## src/rtl/spi_cmd_arbiter.sv

```systemverilog
// Round-robin arbiter sharing one spi_master command/response port among NUM_REQ clients.
// Optional WAIT-state watchdog enabled by defining SPI_ARB_TIMEOUT_EN.
module spi_cmd_arbiter #(
  parameter int NUM_REQ        = 3,
  parameter int DATA_WIDTH     = 32,
  parameter int ADDR_WIDTH     = 32,
  parameter int TIMEOUT_CYCLES = 1024
) (
  input  logic                            clk,
  input  logic                            rst,
  input  logic [NUM_REQ*ADDR_WIDTH-1:0]   req_addr,
  input  logic [NUM_REQ*DATA_WIDTH-1:0]   req_wr_data,
  input  logic [NUM_REQ*4-1:0]            req_wr_strb,
  input  logic [NUM_REQ-1:0]              req_wr_valid,
  input  logic [NUM_REQ-1:0]              req_rd_valid,
  output logic [NUM_REQ-1:0]              req_ready,
  output logic [NUM_REQ-1:0]              req_done,
  output logic [DATA_WIDTH-1:0]           req_rd_data,
  output logic [1:0]                      req_resp,
  output logic [ADDR_WIDTH-1:0]           cmd_addr,
  output logic [DATA_WIDTH-1:0]           cmd_wr_data,
  output logic [3:0]                      cmd_wr_strb,
  output logic                            cmd_wr_valid,
  output logic                            cmd_rd_valid,
  input  logic                            cmd_ready,
  input  logic [DATA_WIDTH-1:0]           resp_rd_data,
  input  logic [1:0]                      resp_status,
  input  logic                            resp_rd_done,
  input  logic                            resp_wr_done
);

  localparam int GW = (NUM_REQ > 1) ? $clog2(NUM_REQ) : 1;

  if (NUM_REQ < 2 || NUM_REQ > 8 || TIMEOUT_CYCLES < 1) begin : g_bad_param
    $error("spi_cmd_arbiter: NUM_REQ must be 2..8 and TIMEOUT_CYCLES >= 1");
  end

  typedef enum logic [1:0] {
    ST_IDLE  = 2'd0,
    ST_ISSUE = 2'd1,
    ST_WAIT  = 2'd2
  } state_t;

  state_t            state;
  logic [GW-1:0]     last_grant;
  logic [GW-1:0]     owner;
  logic              op_wr;
  logic [GW-1:0]     gnt_idx;
  logic              gnt_found;
  logic [NUM_REQ-1:0] pending;
  logic              done_any;

`ifdef SPI_ARB_TIMEOUT_EN
  localparam int TW = $clog2(TIMEOUT_CYCLES + 1);
  logic [TW-1:0]     tmo_cnt;
`endif

  assign pending  = req_wr_valid | req_rd_valid;
  assign done_any = resp_wr_done | resp_rd_done;

  // Search starts one past the previous winner so every client gets a turn.
  always_comb begin
    int            idx;
    logic [GW-1:0] cand;
    gnt_found = 1'b0;
    gnt_idx   = '0;
    idx       = 0;
    cand      = '0;
    for (int k = 1; k <= NUM_REQ; k++) begin
      idx  = (int'(last_grant) + k) % NUM_REQ;
      cand = GW'(idx);
      if (!gnt_found && pending[cand]) begin
        gnt_found = 1'b1;
        gnt_idx   = cand;
      end
    end
  end

  // Gated by rst so the handshake reads as idle while reset is held.
  assign req_ready = (state == ST_IDLE && gnt_found && !rst)
                     ? (NUM_REQ'(1) << gnt_idx) : '0;

  always_ff @(posedge clk or posedge rst) begin
    if (rst) begin
      state        <= ST_IDLE;
      last_grant   <= GW'(NUM_REQ - 1);
      owner        <= '0;
      op_wr        <= 1'b0;
      cmd_addr     <= '0;
      cmd_wr_data  <= '0;
      cmd_wr_strb  <= '0;
      cmd_wr_valid <= 1'b0;
      cmd_rd_valid <= 1'b0;
      req_done     <= '0;
      req_rd_data  <= '0;
      req_resp     <= '0;
`ifdef SPI_ARB_TIMEOUT_EN
      tmo_cnt      <= '0;
`endif
    end else begin
      req_done <= '0;
      case (state)
        ST_IDLE: begin
          if (gnt_found) begin
            cmd_addr     <= req_addr[int'(gnt_idx)*ADDR_WIDTH +: ADDR_WIDTH];
            cmd_wr_data  <= req_wr_data[int'(gnt_idx)*DATA_WIDTH +: DATA_WIDTH];
            cmd_wr_strb  <= req_wr_strb[int'(gnt_idx)*4 +: 4];
            // A write wins when both valids are up; the read stays pending.
            op_wr        <= req_wr_valid[gnt_idx];
            cmd_wr_valid <= req_wr_valid[gnt_idx];
            cmd_rd_valid <= !req_wr_valid[gnt_idx];
            owner        <= gnt_idx;
            last_grant   <= gnt_idx;
            state        <= ST_ISSUE;
          end
        end

        ST_ISSUE: begin
          if (cmd_ready) begin
            cmd_wr_valid <= 1'b0;
            cmd_rd_valid <= 1'b0;
            state        <= ST_WAIT;
`ifdef SPI_ARB_TIMEOUT_EN
            tmo_cnt      <= '0;
`endif
          end
        end

        ST_WAIT: begin
          if (done_any) begin
            req_rd_data <= op_wr ? '0 : resp_rd_data;
            req_resp    <= resp_status;
            req_done    <= NUM_REQ'(1) << owner;
            state       <= ST_IDLE;
          end
`ifdef SPI_ARB_TIMEOUT_EN
          else if (tmo_cnt == TW'(TIMEOUT_CYCLES - 1)) begin
            req_rd_data <= '0;
            req_resp    <= 2'b10;
            req_done    <= NUM_REQ'(1) << owner;
            state       <= ST_IDLE;
          end else begin
            tmo_cnt <= tmo_cnt + 1'b1;
          end
`else
          else begin
            state <= ST_WAIT;
          end
`endif
        end

        default: state <= ST_IDLE;
      endcase
    end
  end

endmodule

```

## config.mk

```make
export PLATFORM = ihp-sg13g2
export DESIGN_NAME = spi_cmd_arbiter
export DESIGN_NICKNAME = d
export VERILOG_FILES = /design/src/rtl/spi_cmd_arbiter.sv
export SDC_FILE = /design/constraint.sdc
export NUM_CORES = 1
export LEC_CHECK = 0
export ABC_AREA = 0
export ABC_CLOCK_PERIOD_IN_PS = 5210
export BUFFER_PORTS_ARGS = -buffer_cell sg13g2_buf_1
export CAP_MARGIN = 40
export CORE_MARGIN = 20
export CORE_UTILIZATION = 40
export CTS_CLUSTER_SIZE = 8
export DETAILED_ROUTE_END_ITERATION = 8
export PLACE_DENSITY = 0.71
export SLEW_MARGIN = 20
export SYNTH_ARGS = -nofsm -noshare
export SYNTH_HDL_FRONTEND = slang
export SYNTH_SLANG_ARGS = --single-unit
```

## constraint.sdc

```tcl
create_clock -name clk -period 5.21 [get_ports clk]
set_input_delay 1.042 -clock clk [delete_from_list [all_inputs] [get_ports clk]]
set_output_delay 1.042 -clock clk [all_outputs]
set_load 0.1 [all_outputs]
```

* Yosys cells after proc, flatten, opt, wreduce, memory -nomap -nowiden *
Cells that the tools add are included.

operators by class
  $add $sub $neg = 3
  div/mod/pow operators = 3
  $lt $le $gt $ge = 4
  equality and inequality tests = 4
  shifts and indexed selects = 5
  muxes and demuxes = 27
  bitwise logic cells = 2
  reductions and logical operators = 14

operator list
  kind                     number
  $shiftx A96 B8 Y32       2
  $mod A32 B3 Y32 const B  3
  $mux W32                 1
  $lt A2 B3 Y1 const B     4
  $mux W2                  6
  $shiftx A12 B5 Y4        1
  $mux W1                  10
  $mux W3                  3
  $bmux W1 S2              4
  $add A2 B2 Y3 const B    2
  $pmux W2 S3              1
  $reduce_and A2 Y1        3
  $shl A1 B2 Y3 const A    2
  $logic_and A1 B1 Y1      4
  $logic_not A1 Y1         4
  $ne A2 B2 Y1 const B     2
  $pmux W1 S2              2
  $add A2 B1 Y3 const B    1
  $or A3 B3 Y3             1
  $reduce_and A3 Y1        1
  $eq A2 B1 Y1 const B     1
  $eq A2 B2 Y1 const B     1
  $logic_not A2 Y1         1
  $reduce_bool A2 Y1       1
  $or A1 B1 Y1             1

storage, ports and cells
  register bits after elaboration = 114
  output and inout bits = 110

* Depth between registers and ports, before layout *
Gate-level depths: netlist of the first run.

  word-level depth = 16
  mapped depth = 9
  mapped depth without buffers = 5

* Worst setup path before layout of the first run *
OpenSTA, ideal clock, no wires.

  path kind = in2out
  from = input rst
  to = output req_ready[1]
  arrival = 3.358 ns
  required time = 4.168 ns
  setup slack = 0.810 ns
  cell stages on the path = 2
  cells stage by stage = inv_1 and3_1

on the way
  word-level cells in the longest chain between the ends = 3

ends and longest elaborated chain
  item                        RTL line  text
  start, declared             10        input logic rst,
  $logic_not A1 Y1 (no line)  -
  $logic_and A1 B1 Y1         80        assign req_ready = (state == ST_IDLE && gnt_found && !rst)
  $mux W3                     81        ? (NUM_REQ'(1) << gnt_idx) : '0;
  end, declared               16        output logic [NUM_REQ-1:0] req_ready,

Every way passes these cells.

* Final worst setup path of the first run *
  from = input req_wr_valid[0]
  to = output req_ready[2]

on the way
  word-level cells in the longest chain between the ends = 13
  elaborated cells on any way between the ends = 21
  those cells by class = shift: 1; mux: 13; bitwise: 1; reduce/logical: 6

ends and longest elaborated chain
  item                              RTL line  text
  start, declared                   14        input logic [NUM_REQ-1:0] req_wr_valid,
  $or A3 B3 Y3 (*)                  58        assign pending = req_wr_valid | req_rd_valid;
  $bmux W1 S2                       72        if (!gnt_found && pending[cand]) begin
  $mux W1 (implied by the code)     72
  $mux W1                           72
  $logic_not A1 Y1                  72
  $logic_and A1 B1 Y1               72
  $mux W1                           72
  $logic_not A1 Y1                  72
  $logic_and A1 B1 Y1               72
  $mux W1                           72
  $logic_and A1 B1 Y1 (2 in a row)  80
  $mux W3 (*)                       81

Mark *: on every way between the ends. The rest lies on a longest branch, timed or not. The select of a mux whose other input is x is not followed.

==> summary.md, run 1 <==
| Metric | Value |
|---|---|
| Largest net degree at the start of global routing | 17 |
| Unrepaired setup endpoints after global routing | no |
| Grt total ovfl | 0 |
| Area delta synth->final | 36.6% |
| Critical path peak fanout | 6 |
| WS Path Type | in2out |
| Mux contribution to synthesized area | less than 1% |
| Vias | 6215 |
| CP Cell Sequence | buf_1 > or2_1 > a22oi_1 > nand3_1 > nor3_1 > buf_1 |
| Worst r2r path cells | 10 |
| Worst-Margin Slew | 0.475 ns |
| Worst setup EP type | primary output |
| H-tree levels | 5 |
| Commonest non-fill, non-tap cell in the layout | buf_1 |
| Slowest-stage cell, CP | buf_1 |
| GRT Total Usage | 9.96% |
| Port bufs | 358 |
| XOR/XNOR share of the synthesized area | 0.135% |
| # diodes | 0 |
| PD cells | 390 nW/µm² |
| Slew Limit Headroom | about 80% |
| Failing checks | max-fanout violations |
| Net count, final | between 1000 and 1500 |
| Initial DRC Count | 204 |
| Status | finished, violations left |
| Sequential fraction of the synthesis area | roughly half |
| Yosys reg bits | approximately 110 |
| Total CTS buffers | 49 |
| Multi-input combinational cell area | 4320 µm² |
| Crit path largest cell delay | 0.38 ns |
| CTS hold repair buffers | 0 |
| Top FF cell, synth | dfrbpq_1 |
| Number of global-route vias before repair | 6489 |
| GPL Wtd Cong | 0.652 |
| Unique masters post-synth | 27 |
| YS warnings | 1 |
| Most used cell, CP | buf_1 |
| Wire per inst | 28.5 µm |
| Post-Syn Nets | 916 |
| N_taps | 0 |
| Simple-gate area share of the yosys netlist | 18.3% |
| Largest family of logic cells by synthesized area | compound AO/OA/AOI/OAI gates |
| CTS tree | built |
| CP top delay family | simple AND/OR/NAND/NOR gates |
| First drt pass iteration count | 4 |
| Period utilisation layout | 64.1% |
| First-pass GRT wire length | around 47000 µm |
| Hold Path Class | reg2reg |
| Hold Path Stages | 2 |
| Clk buf depth | 3 |
| Clock tree sinks | between 100 and 150 |
| Syn avg cell area | between 15 and 20 µm² |
| Post-synthesis compound-gate area fraction | 21.4% |
| Pre-CTS WS | 1.88 ns |
| Mapped Cells | roughly 670 |
| Cell taking the most area after synthesis | dfrbpq_1 |
| Initial antenna violation count | 0 |
| Seq. cell area | around 5500 µm² |
| Post-CTS setup buffers | 0 |
| Final WL | 31800 µm |
| Cell Area, Synth | ~11000 µm² |
| Yosys top cell area share | 51.4% |
| Skew-Pair Late Insertion Delay | 0.37 ns |
| Core area | ~26000 µm² |
| Layout cell share with drive strength beyond 1 | 4.57% |
| DRC | 0 |
| Setup Viol. Count Final | 0 |
| CP startpoint kind | input pin |
| Starting Density | 41.4% |
| Min Hold Slack | about 0.28 ns |
| Clk_skew | 0.00650 ns |
| Drt via density | 5.56 |
| Peak Freq | about 300 MHz |
| Row cnt | 42 |
| Buf/Inv on CP | 2 |
| Root Driver | buf_8 |
| Tot Pwr | 5.73 mW |
| Final ANT Viol Nets | 0 |
| Max-fanout violation count | 1 |
| Die X | 204 µm |
| # resized after CTS | 0 |
| Filler cells | approximately 1500 |
| Final hold violations | 0 |
| Die height | 204 µm |
| CP Depth | 6 |
| Slew Limit Fails | 0 |
| Worst path required time | around 4.2 ns |
| Peak supply drop | 4.28 mV |
| PnR worst setup slack | 1.87 ns |
| Clk slew on worst S/H paths | 0.02 ns |
| Max-Cap Viols | 0 |
| Final Critical Period | between 3 and 4 ns |
| Die area | 41600 µm² |
| Ports | between 300 and 400 |
| Pleak | roughly 800 nW |
| Commonest cells after routing, fill and taps aside | buf_1, o21ai_1, dfrbpq_1 |
| Dpl hpwl | 26700 µm |
| Synth area leaders | dfrbpq_1, o21ai_1, nand2b_1 |
| Setup TNS | 0 ns |
| WP data arrival | between 2 and 2.5 ns |
[report_power, final]
| part | switching (mW) | internal, mW |
|---|---|---|
| sequential | 0.141 | 1.76 |
| combinational | 2.08 | 0.461 |
| clock | 0.362 | 0.917 |
| total | 2.59 | 3.14 |
[cells by family (layout without fill, tap and decap cells)]
kind of cell	Yosys count	in the layout
xor+xnor	1	1
buf+inv	64	514
simple gates	237	237
flops	113	113
mux	2	2
compound gates	250	250
[worst reg2reg max path, stage delays in order (launching register included)]
cell	delay [ns]
dfrbpq_1	0.26
xnor2_1	0.11
a221oi_1	0.41
buf_1	0.21
buf_1	0.20
buf_1	0.20
buf_1	0.16
buf_1	0.14
nand2b_1	0.07
o21ai_1	0.06
o21ai_1	0.09
[routing by layer]
layer / share of wire (%) / wire length [µm] / GRT usage, % / vias to the layer above
Metal5: 0 / 0 / 0 / -
Metal1: - / - / - / 3245
Metal2: 48 / 15400 / 23.0 / 2840
Metal3: 49 / 15700 / 17.4 / 130
Metal4: 2.3 / 725 / 0.0741 / 0
[final cells by class]
type,instances,share of cell area (%)
clock buffers,49,10.2
clock inverters,15,0.555
inverters,6,0.222
multi-input cells,490,29.4
flip-flops and latches,113,37.7
repair buffers,444,21.9
[state kept, by name, summed over array words and instances, names as in the netlist, 2 cells and up]
signal	flops
cmd_addr	32
cmd_wr_data	32
cmd_wr_strb	4
last_grant	2
req_done	3
req_rd_data	32
req_resp	2
state	2
[synthesized netlist by cell type, types with 3 or more instances]
| library cell | count |
|---|---|
| a21o_1 | 3 |
| inv_1 | 6 |
| buf_8 | 24 |
| o21ai_1 | 239 |
| nand2_1 | 105 |
| buf_1 | 10 |
| nor3_1 | 8 |
| nor2_1 | 4 |
| and2_1 | 4 |
| nand3_1 | 4 |
| buf_2 | 21 |
| buf_4 | 3 |
| a22oi_1 | 3 |
| dfrbpq_1 | 113 |
| nand2b_1 | 101 |
| or2_1 | 3 |
[path summary, 6_finish.rpt]
| check | end | startpoint | slack, ns |
|---|---|---|---|
| hold / removal | cmd_addr[16] | cmd_addr[16] | 0.28 |
| max in group asynchronous | cmd_wr_data[10] | rst | 3.04 |
| setup reg to reg | cmd_addr[10] | last_grant[0] | 3.18 |
| setup / recovery | req_ready[2] | req_wr_valid[0] | 1.87 |
| hold reg to reg | cmd_addr[16] | cmd_addr[16] | 0.28 |
| min in group asynchronous | req_done[1] | rst | 1.16 |
[stage by stage]
stage	instances	area [µm²]	util, %
CTS	1117	14700	56.6
detailed placement	1053	13100	50.5
finish	1117	14700	56.6
global placement	1053	13100	50.5
global route	1117	14700	56.6
floorplan	667	10800	-
Note: power is estimated with default switching activity, not from simulation.
==> run 2, diff against run 1 <==
Settings changed: ABC_AREA 0 to 1, ABC_CLOCK_PERIOD_IN_PS 5210 to 3150, PLACE_DENSITY 0.71 to 0.69.
Clock period 5.21 ns to 3.15 ns, I/O delays scaled along.
==> run 2 against run 1 <==
Total power increased by 86%. Combinational power is 110% higher. Clock power grew 63%. Cell area increased by 8.7%. Hold slack worse by 0.018 ns. Synthesized area grew 9.9%. Count of clock-buffer cells in the layout did not move. The run still ends with max-fanout violations unresolved.
==> summary.md, run 2 <==
| Metric | Value |
|---|---|
| YS warnings | 1 |
| Final hold violations | 0 |
| Total CTS buffers | 49 |
| Slew Limit Fails | 0 |
| First-pass GRT wire length | around 50000 µm |
| Reg-to-Reg Start | last_grant[0] |
| Setup Viol. Count Final | 0 |
| Peak Freq | 387 MHz |
| Post-CTS setup buffers | 0 |
| Dpl hpwl | 28000 µm |
| Clk_skew | 0.00642 ns |
| Wire per inst | 25.3 µm |
| CP top delay family | simple AND/OR/NAND/NOR gates |
| Final Critical Period | roughly 2.6 ns |
| Status | finished, violations left |
| Max-Cap Viols | 0 |
| Cell Area, Synth | 11800 µm² |
| Net count, final | 1541 |
| Largest net degree at the start of global routing | 17 |
| Port bufs | roughly 360 |
| Placed cell count | approximately 1200 |
| Unrepaired setup endpoints after global routing | no |
| Clk slew on worst S/H paths | 0.02 ns |
| WS Path Type | in2out |
| Drt via density | a little over 5 |
| Tot Pwr | 10.6 mW |
| Slew Limit Headroom | between 70 and 80% |
| PnR worst setup slack | 0.568 ns |
| N_taps | 0 |
| Worst R2R Setup Slack | 1.09 ns |
| Die X | 212 µm |
| Largest family of logic cells by synthesized area | simple AND/OR/NAND/NOR gates |
| Simple-gate area share of the yosys netlist | 30.2% |
| GPL Wtd Cong | 0.642 |
| Period utilisation layout | 82.0% |
| Hold_sp | owner[1] |
| CTS tree | built |
| Core area | approximately 29000 µm² |
| Mapped Cells | 846 |
| Syn avg cell area | 14.0 µm² |
| Area delta synth->final | 35.0% |
| Buf/Inv on CP | 3 |
| Biggest regs | cmd_addr x32, cmd_wr_data x32, req_rd_data x32 |
| Hold Path Class | reg2reg |
| Final core utilization | 56.1% |
| Yosys reg bits | 113 |
| Most used cell, CP | nor2_2 |
| CP startpoint kind | input pin |
| Top FF cell, synth | dfrbpq_1 |
| Peak supply drop | 7.14 mV |
| Most common cell in the netlist | nand2_1 |
| Grt total ovfl | 0 |
| PD cells | 666 nW/µm² |
| DRC | 0 |
| Setup TNS | 0 ns |
| Layout cell share with drive strength beyond 1 | 8.81% |
| Yosys top cell area share | 46.8% |
| H-tree levels | 5 |
| XOR/XNOR share of the synthesized area | less than 1% |
| Final WL | ~33000 µm |
| Final ANT Viol Nets | 0 |
| # resized after CTS | 0 |
| Die area | about 45000 µm² |
| Unique masters post-synth | 26 |
| Row cnt | 44 |
| Pre-CTS WS | 0.562 ns |
| Top cells by count, synth | nand2_1, dfrbpq_1, inv_1 |
| GRT Total Usage | 9.75% |
| Cell taking the most area after synthesis | dfrbpq_1 |
| Min Hold Slack | 0.260 ns |
| Clock tree sinks | around 110 |
| Worst setup EP type | primary output |
| Worst path required time | 2.52 ns |
| Root Driver | buf_8 |
| Clk buf depth | 3 |
| Hold Path Stages | 1 |
| Number of global-route vias before repair | 7211 |
| First drt pass iteration count | 5 |
| Hold EP | req_done[0] |
| Worst r2r path cells | 14 |
| CP Cell Sequence | buf_1 > nor2_2 > nor2_1 > nor2_2 > nand2_2 > nand2_1 > nor2b_1 > nor2b_2 > nand2_2 > nor2_2 > inv_16 > nor3_1 > buf_8 |
| Initial DRC Count | around 270 |
| # diodes | 0 |
| Worst-Margin Slew | 0.510 ns |
| Sequential fraction of the synthesis area | 46.8% |
| Reg-to-reg endpoint | cmd_wr_strb[3] |
| Critical path peak fanout | 7 |
| Mux contribution to synthesized area | 0.307% |
| Non-filler cells, final | 1305 |
| Final Cell Area | approximately 16000 µm² |
| Commonest non-fill, non-tap cell in the layout | buf_1 |
| Failing checks | max-fanout violations |
| Synth area leaders | dfrbpq_1, nand2_1, nand2b_1 |
| CTS hold repair buffers | 0 |
| WP data arrival | 1.95 ns |
| Crit path largest cell delay | about 0.26 ns |
| Max-fanout violation count | 1 |
| Instance area at placement | 14400 µm² |
| Initial antenna violation count | 0 |
| Vias | 6689 |
| Pleak | 870 nW |
| Post-Syn Nets | 1095 |
| Slowest-stage cell, CP | nor2_2 |
| Skew-Pair Late Insertion Delay | between 0.3 and 0.4 ns |
| Post-synthesis compound-gate area fraction | 11.2% |
| Die height | 212 µm |
| Starting Density | 41.5% |
| Ports | 359 |
| Commonest cells after routing, fill and taps aside | buf_1, nand2_1, inv_1 |
==> run 2: cell types whose count changed after synthesis, moves of 12 or more <==
cell	delta
buf_1	+12
o21ai_1	-155
nand2_1	+72
inv_1	+98
buf_8	-18
nor2_2	+52
nand3_1	+44
nor2_1	+36
a21oi_1	+59
==> run 2: logic make-up (layout without fill, tap and decap cells) <==
logic type	count (synthesis)	after routing
xor gates and xnor gates	2	2
AOI/OAI and AO/OA	146	146
muxes	2	2
DFF	113	113
and+or+nand+nor	425	425
buffers and inverters	158	617
==> run 2: how the worst max path moves through the flow <==
stage	slack (ns)	to	start	cells after the start
after floorplan	0.12	req_ready[0]	req_wr_valid[0]	14
after global placement	0.63	req_ready[0]	req_wr_valid[1]	13
after detailed placement	0.56	req_ready[0]	req_wr_valid[1]	13
after CTS	0.56	req_ready[0]	req_wr_valid[1]	13
after global routing	0.42	req_ready[0]	last_grant[0]	13
final	0.57	req_ready[0]	req_wr_valid[1]	13
==> run 2: power by group <==
group	total (mW)	switching [mW]	internal, mW
logic	5.39	4.19	1.20
registers	3.15	0.215	2.94
clock network	2.09	0.577	1.52
total	10.6	4.98	5.65
==> run 2: layout make-up <==
| cell class | instances | area (µm²) |
|---|---|---|
| inverter | 107 | 615 |
| timing repair buffer | 446 | 3270 |
| fill | 1666 | 12500 |
| sequential | 113 | 5540 |
| multi-input combinational | 575 | 4970 |
| clock inverter | 15 | 81.6 |
| clock buffer | 49 | 1500 |
==> run 2: metal layers <==
layer   GRT usage (%)  routed length (µm)
Metal2           22.3               16100
Metal3           17.1               16300
Metal4         0.0888                 530
Metal5              0                   0
==> run 2: worst reg2reg max path: stages, from the launching register on <==
cell	delay (ns)
dfrbpq_1	0.28
nor2_1	0.12
nand2_1	0.06
nand2_1	0.07
nor2_1	0.10
nand3_1	0.08
nand2_1	0.06
nand2b_1	0.09
buf_1	0.20
buf_1	0.27
buf_1	0.21
buf_1	0.20
nand2b_1	0.09
nand2_1	0.05
o21ai_1	0.06
==> run 3, diff against run 2 <==
Settings changed: ABC_AREA 1 to 0, ABC_CLOCK_PERIOD_IN_PS 3150 to 2600, PLACE_DENSITY 0.69 to 0.71.
Clock period 3.15 ns to 2.6 ns, I/O delays scaled along.
==> run 3 against run 2 <==
The run still ends with max-fanout violations unresolved. Sequential power is 21% higher. Global-route usage is 0.17 points higher. Count of clock-buffer cells in the layout stayed put.
==> summary.md, run 3 (same netlist as run 1, synthesis figures left out) <==
| Metric | Value |
|---|---|
| Status | finished, violations left |
| Failing checks | max-fanout violations |
| Slew Limit Fails | 0 |
| CTS tree | built |
| Core area | 26000 µm² |
| Initial DRC Count | 324 |
| Vias | 6115 |
| Net count, final | roughly 1400 |
| Slew Limit Headroom | 81.6% |
| Setup Viol. Count Final | 0 |
| Peak Freq | around 500 MHz |
| Ports | 359 |
| Clock tree sinks | 113 |
| N_taps | 0 |
| Setup TNS | 0 ns |
| Pleak | 795 nW |
| Final core utilization | 56.9% |
| Skew-Pair Late Insertion Delay | 0.37 ns |
| CP startpoint kind | input pin |
| Row cnt | 42 |
| Wire per inst | 28.3 µm |
| # diodes | 0 |
| Port bufs | 358 |
| First-pass GRT wire length | 46400 µm |
| DRC | 0 |
| Max-Cap Viols | 0 |
| WS Path Type | in2out |
| Layout cell share with drive strength beyond 1 | 5.26% |
| Period utilisation layout | 76.6% |
| H-tree levels | 5 |
| WP data arrival | 1.47 ns |
| Worst path required time | about 2.1 ns |
| PD cells | between 700 and 800 nW/µm² |
| Unrepaired setup endpoints after global routing | no |
| Commonest cells after routing, fill and taps aside | buf_1, o21ai_1, dfrbpq_1 |
| Die X | 204 µm |
| Die height | 204 µm |
| Final Critical Period | 1.99 ns |
| Clk buf depth | 3 |
| Dpl hpwl | 26600 µm |
| GRT Total Usage | 9.92% |
| Drt via density | approximately 5.5 |
| Tot Pwr | 11.5 mW |
| Peak supply drop | 10.7 mV |
| First drt pass iteration count | 4 |
| Initial antenna violation count | 0 |
| Max-fanout violation count | 1 |
| Final ANT Viol Nets | 0 |
| Commonest non-fill, non-tap cell in the layout | buf_1 |
| Clk slew on worst S/H paths | 0.02 ns |
| Biggest regs | cmd_addr x32, cmd_wr_data x32, req_rd_data x32 |
| Critical path peak fanout | 6 |
| Final WL | roughly 32000 µm |
| Final hold violations | 0 |
| GPL Wtd Cong | around 0.63 |
| Root Driver | buf_8 |
| Die area | 41600 µm² |
| Final Cell Area | ~15000 µm² |
| Largest net degree at the start of global routing | 17 |
| Clk_skew | 0.00869 ns |
| Total CTS buffers | 49 |
| Area delta synth->final | 37.4% |
| Filler cells | 1483 |
| CTS hold repair buffers | 0 |
| Number of global-route vias before repair | 6364 |
| Worst-Margin Slew | 0.460 ns |
| Grt total ovfl | 0 |
| Starting Density | between 40% and 50% |
| Worst setup EP type | primary output |
| Post-CTS setup buffers | 0 |
| Hold Path Class | reg2reg |
| Instance area at placement | 13200 µm² |
| # resized after CTS | 0 |
==> run 3: where the power goes <==
group          switching [mW]  internal [mW]
clock network           0.712           1.84
registers               0.286           3.53
logic                    4.16          0.950
==> run 3: worst max-delay path, stage by stage <==
cell	delay [ns]
buf_1	0.08
or2_1	0.15
a221oi_1	0.37
and3_1	0.23
buf_8	0.12
==> run 3: worst paths after layout <==
kind | endpoint | slack, ns | cells after the start | start
worst max register to register | cmd_wr_data[16] | 0.92 | 9 | last_grant[0]
worst min-delay path | cmd_wr_data[22] | 0.28 | 2 | cmd_wr_data[22]
worst min register to register | cmd_wr_data[22] | 0.28 | 2 | cmd_wr_data[22]
min in group asynchronous | cmd_wr_data[20] | 0.48 | 2 | rst
max in group asynchronous | cmd_addr[0] | 1.32 | 5 | rst
worst max-delay path | req_ready[1] | 0.61 | 5 | req_rd_valid[2]
==> run 3: area by class of cell <==
type | count | area (µm²) | share of cell area, %
clock inverters | 15 | 81.6 | 0.552
inverters | 6 | 34.5 | 0.233
clock buffers | 49 | 1500 | 10.2
repair buffers | 448 | 3310 | 22.4
multi-input cells | 490 | 4320 | 29.2
flip-flops and latches | 113 | 5540 | 37.4
==> run 3: metrics by stage <==
step / hold slack (ns) / worst slack (ns) / std cells
CTS: 0.280 / 0.610 / 1121
global route: 0.290 / 0.524 / 1121
detailed placement: 0.274 / 0.523 / 1057
global placement: 0.269 / 0.603 / 1057
floorplan: 0.260 / 0.0302 / 667
finish: 0.277 / 0.609 / 1121
==> run 3: per-layer routing <==
metal   wire length, µm  global-route usage, %  vias to the layer above  part of all wire [%]
Metal1                -                      -                     3248                     -
Metal2            15500                   22.8                     2733                    49
Metal3            15600                   17.3                      130                    49
Metal4              711                 0.0847                        4                   2.2
Metal5                6                      0                        -                 0.019
